**config.mk**
```make
export PLATFORM = ihp-sg13g2
export DESIGN_NAME = antilog_calculator
export DESIGN_NICKNAME = d
export VERILOG_FILES = /design/src/rtl/antilog_pkg.sv /design/src/rtl/antilog_round.sv /design/src/rtl/antilog_calculator.sv
export SDC_FILE = /design/constraint.sdc
export NUM_CORES = 1
export LEC_CHECK = 0
export BUFFER_PORTS_ARGS = -buffer_cell sg13g2_buf_2
export CORE_UTILIZATION = 35
export CTS_BUF_LIST = sg13g2_buf_8
export CTS_CLUSTER_SIZE = 7
export DETAILED_ROUTE_END_ITERATION = 8
export HOLD_SLACK_MARGIN = 0.08
export PLACE_DENSITY_LB_ADDON = 0.25
export REMOVE_ABC_BUFFERS = 1
export SKIP_LAST_GASP = 1
export SLEW_MARGIN = 5
export SYNTH_ARGS = -nofsm -noshare
export SYNTH_HDL_FRONTEND = slang
export SYNTH_SLANG_ARGS = --single-unit
```
**constraint.sdc**
```tcl
create_clock -name clk -period 1.7 [get_ports clk]
set_input_delay 0.255 -clock clk [delete_from_list [all_inputs] [get_ports clk]]
set_output_delay 0.255 -clock clk [all_outputs]
set_load 0.05 [all_outputs]
```
**src/rtl/antilog_pkg.sv**
```systemverilog
// Shared widths and FSM state encoding for the antilog converter.
// Optional rounding is enabled by defining ANTILOG_ROUND_EN.
package antilog_pkg;
    localparam int CHAR_W = 4;
    localparam int MANT_W = 7;
    localparam int OUT_W  = 16;
    localparam int ACC_W  = 23;

    typedef enum logic [1:0] {
        IDLE  = 2'd0,
        SHIFT = 2'd1,
        DONE  = 2'd2
    } state_t;
endpackage

```
**src/rtl/antilog_round.sv**
```systemverilog
// Round-half-up of the shifted accumulator onto the 16-bit integer grid.
// Only instantiated when ANTILOG_ROUND_EN is defined.
module antilog_round
    import antilog_pkg::*;
(
    input  logic [ACC_W-1:0] acc,
    output logic [OUT_W-1:0] out_data
);
    // Cannot overflow: when acc[6] can be set, the shift count is small.
    assign out_data = acc[ACC_W-1:MANT_W] + {{(OUT_W-1){1'b0}}, acc[MANT_W-1]};
endmodule

```
**src/rtl/antilog_calculator.sv**
```systemverilog
// Converts a log-domain operand (characteristic k, fraction f) to linear
// floor(({1,f} << k) / 128) by serial shifting. Macro: ANTILOG_ROUND_EN.
module antilog_calculator
    import antilog_pkg::*;
(
    input  logic              clk,
    input  logic              rst,
    input  logic              in_valid,
    output logic              in_ready,
    input  logic [CHAR_W-1:0] char_in,
    input  logic [MANT_W-1:0] mant_in,
    input  logic              zero_in,
    output logic              out_valid,
    input  logic              out_ready,
    output logic [OUT_W-1:0]  out_data
);
    state_t             state_q, state_d;
    logic [ACC_W-1:0]   acc_q, acc_d;
    logic [CHAR_W-1:0]  cnt_q, cnt_d;
    logic [OUT_W-1:0]   out_data_q, out_data_d;
    logic [OUT_W-1:0]   result;

`ifdef ANTILOG_ROUND_EN
    antilog_round u_round (
        .acc      (acc_q),
        .out_data (result)
    );
`else
    assign result = acc_q[ACC_W-1:MANT_W];
`endif

    always_comb begin
        state_d    = state_q;
        acc_d      = acc_q;
        cnt_d      = cnt_q;
        out_data_d = out_data_q;
        in_ready   = 1'b0;
        out_valid  = 1'b0;
        case (state_q)
            IDLE: begin
                in_ready = 1'b1;
                if (in_valid) begin
                    acc_d = {{(ACC_W-MANT_W-1){1'b0}}, 1'b1, mant_in};
                    cnt_d = char_in;
                    if (zero_in) begin
                        out_data_d = '0;
                        state_d    = DONE;
                    end else begin
                        state_d    = SHIFT;
                    end
                end
            end
            SHIFT: begin
                if (cnt_q != '0) begin
                    acc_d = acc_q << 1;
                    cnt_d = cnt_q - {{(CHAR_W-1){1'b0}}, 1'b1};
                end else begin
                    out_data_d = result;
                    state_d    = DONE;
                end
            end
            DONE: begin
                out_valid = 1'b1;
                if (out_ready) begin
                    state_d = IDLE;
                end
            end
            default: state_d = IDLE;
        endcase
    end

    always_ff @(posedge clk) begin
        if (rst) begin
            state_q    <= IDLE;
            acc_q      <= '0;
            cnt_q      <= '0;
            out_data_q <= '0;
        end else begin
            state_q    <= state_d;
            acc_q      <= acc_d;
            cnt_q      <= cnt_d;
            out_data_q <= out_data_d;
        end
    end

    assign out_data = out_data_q;
endmodule

```
==> summary.md, run 1 <==
| Metric | Value |
|---|---|
| Status | completed |
| CTS Buffer Depth | 2 |
| Die width | 141 µm |
| Commonest cells after routing, fill and taps aside | 45 x dfrbpq_1, 45 x tiehi, 40 x a21oi_1, 38 x nand2_1, 34 x buf_2 |
| Hold_buf cts | 0 |
| Post-Syn Area per Cell | 17.5 µm² |
| Routability cong. | 0.480 |
| Post-route ant nets | 0 |
| Total negative slack | 0 ns |
| Worst R2R End | out_data[5]$_SDFFE_PP0P_ |
| Crit path buffers/inverters | 1 |
| Post-cts resize count | 0 |
| Core Region | 10700 µm² |
| Highest Signal Layer | Metal4 |
| Period utilization | 72.4% |
| Critical path data arrival time | 1.27 ns |
| Via density | 5.43 |
| Worst-Margin Slew | 0.229 ns |
| Slew HR | 90.9% |
| Internal cell power | 1.93 mW |
| Antenna cells | 0 |
| Total gr overflow | 0 |
| Vias in the first global route | 1790 |
| Mapped Area | 3920 µm² |
| Critical-path cell list | nor2b_2 > and2_1 > buf_1 > o21ai_1 > a21oi_1 |
| Setup crit start kind | register |
| Logic gate share of total power | 7.6% |
| Final nets | 333 |
| Worst-path clk slew | 0.03 ns |
| TritonCTS clock tree | done |
| Crit path largest cell delay | 0.25 ns |
| Design area | 4700 µm² |
| Placement Cell Area | 4470 µm² |
| # IOs | 34 |
| Top-area cell type share of the netlist area | 56.3% |
| NetSw | 0.397 mW |
| Crit path kind | reg -> reg |
| WL Metal4 | 51 µm |
| Yosys reg bits | 45 |
| CP max FO | 8 |
| Non-filler cells, final | 318 |
| Hold Path Class | in -> reg |
| Hold-critical path endpoint | acc_q[12]$_SDFFE_PP0P_ |
| Setup violations, final | 0 |
| Drt pass-1 iters | 4 |
| Reg-to-reg setup timing slack | 0.47 ns |
| Largest net degree at the start of global routing | 9 |
| Clk sinks | 45 |
| # Max-Cap Violations | 0 |
| Syn Inst Count | 224 |
| Hold Crit Depth | 2 |
| Leakage | 396 nW |
| WL Metal3 | 3.01 mm |
| Global-route usage over all layers | 5.18% |
| Placed cells | 306 |
| DRT iter0 DRCs | 72 |
| Antenna violations before repair | 0 |
| DIE HEIGHT | 141 µm |
| # H-tree levels | 3 |
| RSZ-0062 raised after global routing | false |
| Minimum clock period after layout | 1.23 ns |
| Register area share after synthesis | 56.3% |
| TritonCTS buffer count | 9 |
| Max-slew violation count | 0 |
| Max-fanout violation count | 0 |
| Critical path's slowest cell | dfrbpq_1 |
| First-pass GRT wire length | 11.3 mm |
| Worst hold start | rst |
| # rows | 27 |
| Number of post-CTS setup repair buffers | 0 |
| Routed WL | 6.78 mm |
| Cell Pwr Density | 496 nW/µm² |
| Synthesis-to-finish area growth | 19.8% |
| Netlist cell types | 27 |
| Largest cells by area after synthesis | dfrbpq_1 56%, a21oi_1 9.3%, nand2_1 7.0% |
| IO buf count | 33 |
| Clk root buf | buf_8 |
| Starting Density | 36.5% |
| Delay-heaviest family, CP | simple AND/OR/NAND/NOR gates |
| FF-to-FF path depth | 5 |
| Vias | 1726 |
| Library cell with the largest summed area after synthesis | dfrbpq_1 |
| Peak supply drop | 2.81 mV |
| Clock skew | 0.00323 ns |
| Final hold vios | 0 |
| Switching Fraction | 17.1% |
| Share of cells above drive strength 1 | 14.8% |
| Ys Warns | 1 |
| Routed Metal2 length | 3.72 mm |
| Fmax | 813 MHz |
| Tap cell count | 0 |
| DIE AREA | 19800 µm² |
| Power share of the sequential group | 63.8% |
| Clock latency at the later pin of the worst-skew pair | 0.17 ns |
| Worst EP required | 1.74 ns |
| Worst Setup End Kind | register |
| Drt drc | 0 |
| Clock power frac | 28.6% |
| Worst r2r src | state_q[0]$_SDFFE_PP0P_ |
| Wirelength per Cell | 21.3 µm |
| Dpl hpwl | 5.18 mm |
## registers in the layout, summed over array words and instances (netlist names)
| signal | flops |
|---|---|
| out_data | 16 |
| state_q | 2 |
| acc_q | 23 |
| cnt_q | 4 |
## metal layers
metal   global-route usage [%]  vias up
Metal3                    7.95       11
Metal5                       0        -
Metal4                       0        0
Metal1                       -      947
Metal2                    13.4      768
## final cells by class
class                           instances  area [µm²]
Sequential cell                        45        2200
Inverter                                2        10.9
Multi-Input combinational cell        159        1460
Clock inverter                          3        16.3
Fill cell                             656        6030
Clock buffer                            9         212
Timing Repair Buffer                   55         461
Tie cell                               45         327
## worst reg2reg max path, delay by kind of cell (launching register included)
family	cells	stage delay (ns)
AND/OR/NAND/NOR	2	0.45
AO/OA/AOI/OAI	2	0.19
buffers and inverters	1	0.22
flip-flops	1	0.25
## kinds of logic (layout without fill, tap and decap cells)
family	Yosys count	count (layout)	share of synthesized area (%)
DFF	45	45	56.3
muxes	7	7	3.24
AOI/OAI and AO/OA	64	64	15.2
and+or+nand+nor	88	88	18.9
other	1	45	0.185
buffers and inverters	19	69	6.20
## worst max-delay path by stage
stage	startpoint	endpoint	slack [ns]	depth (start not counted)
floorplan	state_q[0]$_SDFFE_PP0P_	acc_q[6]$_SDFFE_PP0P_	0.22	4
global route	state_q[0]$_SDFFE_PP0P_	out_data[5]$_SDFFE_PP0P_	0.36	5
global placement	state_q[0]$_SDFFE_PP0P_	out_data[4]$_SDFFE_PP0P_	0.48	5
finish	state_q[0]$_SDFFE_PP0P_	out_data[5]$_SDFFE_PP0P_	0.47	5
detailed placement	state_q[0]$_SDFFE_PP0P_	out_data[5]$_SDFFE_PP0P_	0.46	5
CTS	state_q[0]$_SDFFE_PP0P_	out_data[5]$_SDFFE_PP0P_	0.44	5
## power by group through the flow
stage               Clock (mW)  Combinational, mW  Sequential (mW)
global placement             0              0.174             1.50
finish                   0.667              0.176             1.49
global route             0.736              0.199             1.49
CTS                      0.686              0.175             1.49
floorplan                    0              0.110             1.50
detailed placement           0              0.174             1.50
## synth_stat cells
| cell | instances |
|---|---|
| nand3_1 | 16 |
| nor2_1 | 7 |
| buf_4 | 1 |
| a21oi_1 | 40 |
| nand2_2 | 1 |
| dfrbpq_1 | 45 |
| nor2_2 | 1 |
| buf_2 | 2 |
| nor2b_1 | 4 |
| a221oi_1 | 2 |
| mux2_1 | 7 |
| a22oi_1 | 2 |
| and2_1 | 4 |
| buf_8 | 6 |
| nor3_1 | 3 |
| inv_1 | 2 |
| o21ai_1 | 20 |
| nor4_1 | 1 |
| or2_1 | 1 |
| nand2_1 | 38 |
| nor2b_2 | 1 |
| buf_1 | 8 |
| or3_2 | 1 |
| and4_1 | 1 |
| tiehi | 1 |
| nand2b_1 | 8 |
| or4_1 | 1 |
## stage by stage
step / setup slack [ns] / power [mW] / utilization, % / hold slack, ns
after floorplan: 0.222 / 1.61 / - / 0.266
after CTS: 0.441 / 2.35 / 43.8 / 0.251
final: 0.469 / 2.33 / 43.8 / 0.255
after global routing: 0.361 / 2.42 / 43.8 / 0.245
after global placement: 0.480 / 1.67 / 41.6 / 0.285
after detailed placement: 0.461 / 1.67 / 41.6 / 0.289
(Power assumes the default switching activity.)
==> run 2, diff against run 1 <==
==> constraint.sdc (replaced) <==
create_clock -name clk -period 1.1 [get_ports clk]
set_input_delay 0.165 -clock clk [delete_from_list [all_inputs] [get_ports clk]]
set_output_delay 0.165 -clock clk [all_outputs]
set_load 0.05 [all_outputs]
==> run 2 against run 1 <==
Net effect:
- fmax grew 15%
- first-iteration DRC count grew 1.4%
- non-clock buffer count grew 26
- worst hold slack lost 0.080 ns
- via count grew 5.3%
- combinational power grew 100%
- final cell count grew 8.2%
- global-route usage shrank 0.10 points
- sequential power grew 54%
- count of clock-buffer cells in the layout is the same
- final area grew 8.3%
- critical endpoint is now out_data[6]$_SDFFE_PP0P_
==> summary.md, run 2 (synthesized netlist as in run 1, its figures left out) <==
| Metric | Value |
|---|---|
| Share of cells above drive strength 1 | 19.8% (+5.0 points) |
| Critical path data arrival time | 1.12 ns (-0.15 ns) |
| Worst slack, placed | 0.0300 ns (-0.431 ns) |
| Largest register FFs | 23 (unchanged) |
| Period utilization | 97.6% (+25 points) |
| Hold_buf cts | 0 (unchanged) |
| Total negative slack | 0 ns (unchanged) |
| # IOs | 34 (unchanged) |
| Status | completed |
| Clock power frac | 27.7% (-0.9 points) |
| Slew HR | 92.3% (+1.4 points) |
| Setup violations, final | 0 (unchanged) |
| Via density | 5.28 (-2.7%) |
| Clk root buf | buf_8 |
| Fmax | 931 MHz (+15%) |
| CP max FO | 8 (unchanged) |
| Minimum clock period after layout | 1.07 ns (-0.156 ns) |
| Total gr overflow | 0 (unchanged) |
| Core Region | 10700 µm² (unchanged) |
| Tap cell count | 0 (unchanged) |
| Antenna violations before repair | 0 (unchanged) |
| Vias in the first global route | 1879 (+5.0%) |
| Post-route ant nets | 0 (unchanged) |
| Routed WL | 7.03 mm (+3.6%) |
| TritonCTS clock tree | done |
| Final nets | 359 (+7.8%) |
| DRT iter0 DRCs | 73 (+1.4%) |
| RSZ-0062 raised after global routing | true |
| WL Metal4 | 107 µm (+110%) |
| Starting Density | 36.5% (unchanged) |
| Routed Metal2 length | 3.91 mm (+5.3%) |
| Hold Path Class | in -> reg |
| Antenna cells | 0 (unchanged) |
| Worst-Margin Slew | 0.193 ns (-0.0355 ns) |
| Leading cell type in the layout, fill and taps excluded | tiehi |
| NetSw | 0.620 mW (+56%) |
| Power share of the sequential group | 62.5% (-1.3 points) |
| Worst-path clk slew | 0.03 ns (about the same) |
| # rows | 27 (unchanged) |
| Max-fanout violation count | 0 (unchanged) |
| DIE HEIGHT | 141 µm (unchanged) |
| Largest Register | acc_q |
| IO buf count | 33 (unchanged) |
| Wirelength per Cell | 20.4 µm (-4.2%) |
| Internal cell power | 3.05 mW (+58%) |
| Logic gate share of total power | 9.8% (+2.2 points) |
| Dpl hpwl | 5.26 mm (+1.7%) |
| Drt drc | 0 (unchanged) |
| Clock skew | 0.00400 ns (+0.000766 ns) |
| Worst setup margin | 0.0259 ns (-0.444 ns) |
| Cell Pwr Density | 722 nW/µm² (+46%) |
| Leakage | 373 nW (-5.7%) |
| CTS Buffer Depth | 2 (unchanged) |
| Crit path kind | reg -> reg |
| Vias | 1817 (+5.3%) |
| Synthesis-to-finish area growth | 29.8% |
| Final hold slack | 0.175 ns (-0.0800 ns) |
| Clk sinks | 45 (unchanged) |
| Routability cong. | 0.483 (+0.71%) |
| # Max-Cap Violations | 0 (unchanged) |
| # H-tree levels | 3 (unchanged) |
| Clock latency at the later pin of the worst-skew pair | 0.17 ns (about the same) |
| Worst Setup End Kind | register |
| Drt pass-1 iters | 4 (unchanged) |
| TritonCTS buffer count | 9 (unchanged) |
| Worst EP required | 1.14 ns (-0.60 ns) |
| Final hold vios | 0 (unchanged) |
| Peak supply drop | 7.04 mV (+150%) |
| Switching Fraction | 16.9% (-0.17 points) |
| Die width | 141 µm (unchanged) |
| First-pass GRT wire length | 11.3 mm (+0.26%) |
| Largest net degree at the start of global routing | 9 (unchanged) |
| Commonest cells after routing, fill and taps aside | 45 x tiehi, 43 x dfrbpq_1, 40 x a21oi_1, 40 x buf_2, 38 x nand2_1 |
| Power Total | 3.68 mW (+58%) |
| DIE AREA | 19800 µm² (unchanged) |
| Max-slew violation count | 0 (unchanged) |
| Global-route usage over all layers | 5.08% (-0.10 points) |
| WL Metal3 | 3.01 mm (-0.27%) |
| Setup crit start kind | register |
-- run 2: final timing paths --
check                                  end  slack (ns)  depth (start not counted)                   from
setup / recovery  out_data[6]$_SDFFE_PP0P_        0.03                          6  cnt_q[3]$_SDFFE_PP0P_
hold / removal       acc_q[0]$_SDFFE_PP0P_        0.18                          3             mant_in[0]
setup reg to reg  out_data[6]$_SDFFE_PP0P_        0.03                          6  cnt_q[3]$_SDFFE_PP0P_
hold reg to reg      acc_q[4]$_SDFFE_PP0P_        0.29                          2  acc_q[4]$_SDFFE_PP0P_
-- run 2: per-stage QoR --
step | instance area (µm²) | cells | utilization (%)
final | 5090 | 344 | 47.4
after global routing | 5090 | 344 | 47.4
after CTS | 4920 | 327 | 45.8
after detailed placement | 4690 | 315 | 43.7
after global placement | 4690 | 315 | 43.7
after floorplan | 4010 | 251 | -
-- run 2: critical path: stages (launching register included) --
cell and delay [ns]:
dfrbpq_2 0.19, or4_1 0.26, and2_2 0.13, buf_4 0.09, buf_8 0.08, o21ai_1 0.10
a21oi_1 0.08
-- run 2: layout make-up --
type | count | area (µm²)
Clock buffer | 9 | 212
Inverter | 2 | 10.9
Sequential cell | 45 | 2210
Multi-Input combinational cell | 159 | 1470
Fill cell | 661 | 5640
Tie cell | 45 | 327
Timing Repair Buffer | 81 | 844
Clock inverter | 3 | 16.3
-- run 2: power groups by stage --
stage / registers [mW] / logic (mW) / clock network [mW]
after floorplan: 2.31 / 0.170 / 0
after global placement: 2.31 / 0.325 / 0
after detailed placement: 2.32 / 0.325 / 0
after CTS: 2.30 / 0.326 / 1.06
after global routing: 2.30 / 0.394 / 1.13
final: 2.30 / 0.358 / 1.02
-- run 2: what timing repair did --
item / in CTS / in global routing
setup endpoints to repair: 0 / 21
setup buffers: 0 / 17
gates resized for setup: 0 / 7
-- run 2: routing by layer --
layer,vias to the layer above,part of all wire [%],global-route usage [%]
Metal5,-,0,0
Metal4,0,1.5,0
Metal3,18,43,7.75
Metal2,798,56,13.2
Metal1,1001,-,-
==> run 3, diff against run 2 <==
--- a/config.mk
+++ b/config.mk
@@ -5,6 +5,7 @@
 export SDC_FILE = /design/constraint.sdc
 export NUM_CORES = 1
 export LEC_CHECK = 0
+export ABC_AREA = 1
 export BUFFER_PORTS_ARGS = -buffer_cell sg13g2_buf_2
 export CORE_UTILIZATION = 35
 export CTS_BUF_LIST = sg13g2_buf_8
==> run 3 against run 2 <==
Net effect:
- non-clock buffer count decreased by 7
- critical path depth rose by 2
- critical path type unchanged
- via count up 6.9%
- wire length up 2.3%
- synthesized cell count increased by 22%
==> summary.md, run 3 <==
| Metric | Value |
|---|---|
| Vias in the first global route | 2086 (+11%) |
| Util after Layout | 46.3% (-1.1 points) |
| Crit path buffers/inverters | 2 (unchanged) |
| # Max-Cap Violations | 0 (unchanged) |
| Share of cells above drive strength 1 | 22.4% (+2.6 points) |
| Post-synthesis mux area share | 0% (-3.2 points) |
| Antenna cells | 0 (unchanged) |
| Levels on crit path | 8 (+2) |
| Placed cells | 366 (+16%) |
| Dpl hpwl | 5.61 mm (+6.6%) |
| CP max FO | 8 (unchanged) |
| Syn Inst Count | 273 (+22%) |
| Most instantiated cells after synthesis | 46 x nor2b_1, 45 x dfrbpq_1, 39 x nand2_1, 29 x nor2_1, 24 x nor3_1 |
| Post-synthesis compound-gate area fraction | 3.61% (-12 points) |
| Starting Density | 36.7% (+0.17 points) |
| Routed Metal2 length | 3.97 mm (+1.4%) |
| Largest cells by area after synthesis | dfrbpq_1 52%, nor2b_1 9.8%, nand2_1 6.6% |
| Antenna violations before repair | 0 (unchanged) |
| Vias | 1943 (+6.9%) |
| Internal cell power | 4.05 mW (+32%) |
| DIE AREA | 21200 µm² (+6.7%) |
| CTS Buffer Depth | 2 (unchanged) |
| Routed WL | 7.18 mm (+2.3%) |
| Drt pass-1 iters | 4 (unchanged) |
| Switching Fraction | 25.4% (+8.5 points) |
| Worst slack, placed | 0.00666 ns (-0.0233 ns) |
| Largest family of logic cells by synthesized area | simple AND/OR/NAND/NOR gates |
| Total negative slack | 0 ns (unchanged) |
| WL Metal3 | 3.15 mm (+5.0%) |
| Clock power frac | 18.9% (-8.8 points) |
| Routability cong. | 0.460 (-4.8%) |
| Wirelength per Cell | 18.7 µm (-8.4%) |
| Critical path origin | cnt_q[1]$_SDFFE_PP0P_ |
| Setup violations, final | 0 (unchanged) |
| Clock skew | 0.00101 ns (-0.00299 ns) |
| FF-to-FF path depth | 8 (+2) |
| Mapped Area | 4270 µm² (+8.9%) |
| Die width | 145 µm (+3.3%) |
| Largest net degree at the start of global routing | 9 (unchanged) |
| Tap cell count | 0 (unchanged) |
| Clock latency at the later pin of the worst-skew pair | 0.17 ns (about the same) |
| Hold Path Class | in -> reg |
| Netlist cell types | 21 (-22%) |
| Register area share after synthesis | 51.6% (-4.6 points) |
| Slew HR | 91.8% (-0.49 points) |
| Setup crit start kind | register |
| Synthesis-to-finish area growth | 26.2% |
| Non-filler cells, final | 384 (+12%) |
| Fmax | 962 MHz (+3.3%) |
| Via density | 5.06 (-4.2%) |
| Critical path data arrival time | 1.09 ns (-0.03 ns) |
| Critical-path cell list | nor2_2 > nand3_1 > nand2_2 > nand3_1 > buf_8 > buf_16 > nand2b_2 > nor2b_2 |
| Worst-Margin Slew | 0.205 ns (+0.0122 ns) |
| Post-route ant nets | 0 (unchanged) |
| Peak supply drop | 12.0 mV (+71%) |
| Crit path capture | out_data[3]$_SDFFE_PP0P_ |
| Worst Setup End Kind | register |
| Yosys reg bits | 45 (unchanged) |
| Reg-to-reg setup timing slack | 0.06 ns (+0.03 ns) |
| Synth Flop Type | dfrbpq_1 |
| Logic gate share of total power | 30.0% (+20 points) |
| Cell Pwr Density | 1010 nW/µm² (+39%) |
| Core Region | 11600 µm² (+8.4%) |
| Final hold slack | 0.188 ns (+0.0128 ns) |
| Largest Register | acc_q |
| Top-area cell type share of the netlist area | 51.6% (-4.6 points) |
| XOR/XNOR Fraction of Synth Area | 0.340% (+0.34 points) |
| Leakage | 415 nW (+11%) |
| Delay-heaviest family, CP | simple AND/OR/NAND/NOR gates |
| Worst setup margin | 0.0600 ns (+0.0341 ns) |
| IO buf count | 33 (unchanged) |
| Final nets | 399 (+11%) |
| # IOs | 34 (unchanged) |
| Clk sinks | 45 (unchanged) |
| Ys Warns | 1 (unchanged) |
| Crit path kind | reg -> reg |
| NetSw | 1.38 mW (+120%) |
| Period utilization | 94.5% (-3.1 points) |
| Library cell with the largest summed area after synthesis | dfrbpq_1 |
| Post-Syn Area per Cell | 15.6 µm² (-11%) |
| DRT iter0 DRCs | 116 (+59%) |
| Largest register FFs | 23 (unchanged) |
| RSZ-0062 raised after global routing | true |
| Total gr overflow | 0 (unchanged) |
| Clk root buf | buf_8 |
| Worst EP required | 1.15 ns (about the same) |
| Commonest cells after routing, fill and taps aside | 45 x tiehi, 43 x nor2b_1, 43 x dfrbpq_1, 41 x buf_2, 37 x nand2_1 |
| Drt drc | 0 (unchanged) |
| TritonCTS clock tree | done |
| Crit-path most repeated cell | nand3_1 |
| Power share of the sequential group | 51.1% (-11 points) |
| Hold_buf cts | 0 (unchanged) |
| Final hold vios | 0 (unchanged) |
| Max-slew violation count | 0 (unchanged) |
| Minimum clock period after layout | 1.04 ns (-0.0341 ns) |
| WL Metal4 | 61 µm (-43%) |
| Crit path largest cell delay | 0.19 ns (-0.07 ns) |
| # H-tree levels | 3 (unchanged) |
| Global-route usage over all layers | 4.91% (-0.17 points) |
| DIE HEIGHT | 145 µm (+3.3%) |
| First-pass GRT wire length | 11.9 mm (+5.7%) |
| TritonCTS buffer count | 9 (unchanged) |
| # rows | 28 (+3.7%) |
| Worst-path clk slew | 0.03 ns (about the same) |
| Status | completed |
| Max-fanout violation count | 0 (unchanged) |
| Leading cell type in the layout, fill and taps excluded | tiehi |
| Most frequent cell after synthesis | nor2b_1 |
| Worst R2R End | out_data[3]$_SDFFE_PP0P_ |
| Fill cells | 722 (+9.2%) |
| Worst r2r src | cnt_q[1]$_SDFFE_PP0P_ |
| Critical path's slowest cell | dfrbpq_2 |
| Simple-gate share of the synthesized area | 37.8% (+19 points) |
## run 3: metrics by stage
step	area, µm²	power [mW]
after global placement	5000	4.27
after floorplan	4360	3.79
after detailed placement	5000	4.29
final	5390	5.42
after CTS	5230	5.34
after global routing	5390	5.71
## run 3: worst min-delay path by stage
| stage | startpoint | to | cells past startpoint |
|---|---|---|---|
| 2_1_floorplan | rst | acc_q[0]$_SDFFE_PP0P_ | 1 |
| 3_3_place_gp | acc_q[0]$_SDFFE_PP0P_ | acc_q[0]$_SDFFE_PP0P_ | 2 |
| 3_5_place_dp | acc_q[0]$_SDFFE_PP0P_ | acc_q[0]$_SDFFE_PP0P_ | 2 |
| 4_1_cts | mant_in[0] | acc_q[0]$_SDFFE_PP0P_ | 3 |
| 5_1_grt | mant_in[0] | acc_q[0]$_SDFFE_PP0P_ | 3 |
| 6_report | mant_in[0] | acc_q[0]$_SDFFE_PP0P_ | 3 |
## run 3: cells by family (layout without fill, tap and decap cells)
family          Yosys count  count (layout)
xor+xnor                  1               1
simple gates            182             182
flops                    45              45
compound gates           17              17
buf+inv                  27              94
other cells               1              45
## run 3: timing repair
item	4_1_cts	5_1_grt
cloned	0	0
endpoints found under the setup margin	4	34
pin swaps	0	3
setup buffers	0	6
hold endpoints to repair	0	0
resized for setup	3	22
## run 3: area by class of cell
type | instances | area (µm²) | area share [%]
clock buffers | 9 | 212 | 3.94
tie cells | 45 | 327 | 6.06
repair buffers | 74 | 766 | 14.2
flip-flops and latches | 45 | 2210 | 41.0
clock inverters | 3 | 16.3 | 0.303
inverters | 8 | 52.6 | 0.977
multi-input cells | 200 | 1810 | 33.5
## run 3: power groups by stage
stage	Clock [mW]	Combinational [mW]	Sequential, mW
after detailed placement	0	1.50	2.79
after floorplan	0	0.808	2.98
final	1.02	1.63	2.77
after CTS	1.06	1.51	2.77
after global routing	1.12	1.79	2.80
after global placement	0	1.49	2.79
## run 3: worst register-to-register path: cells and delay by family, from the launching register on
| kind | cells | stage delay (ns) |
|---|---|---|
| and+or+nand+nor | 6 | 0.53 |
| buffers and inverters | 2 | 0.21 |
| DFF | 1 | 0.19 |
## run 3: layer usage
| layer | vias to the layer above | share of wire, % | GRT usage [%] |
|---|---|---|---|
| Metal1 | 1096 | - | - |
| Metal2 | 833 | 55 | 12.3 |
| Metal4 | 0 | 0.85 | 0 |
| Metal5 | - | 0 | 0 |
| Metal3 | 14 | 44 | 7.87 |
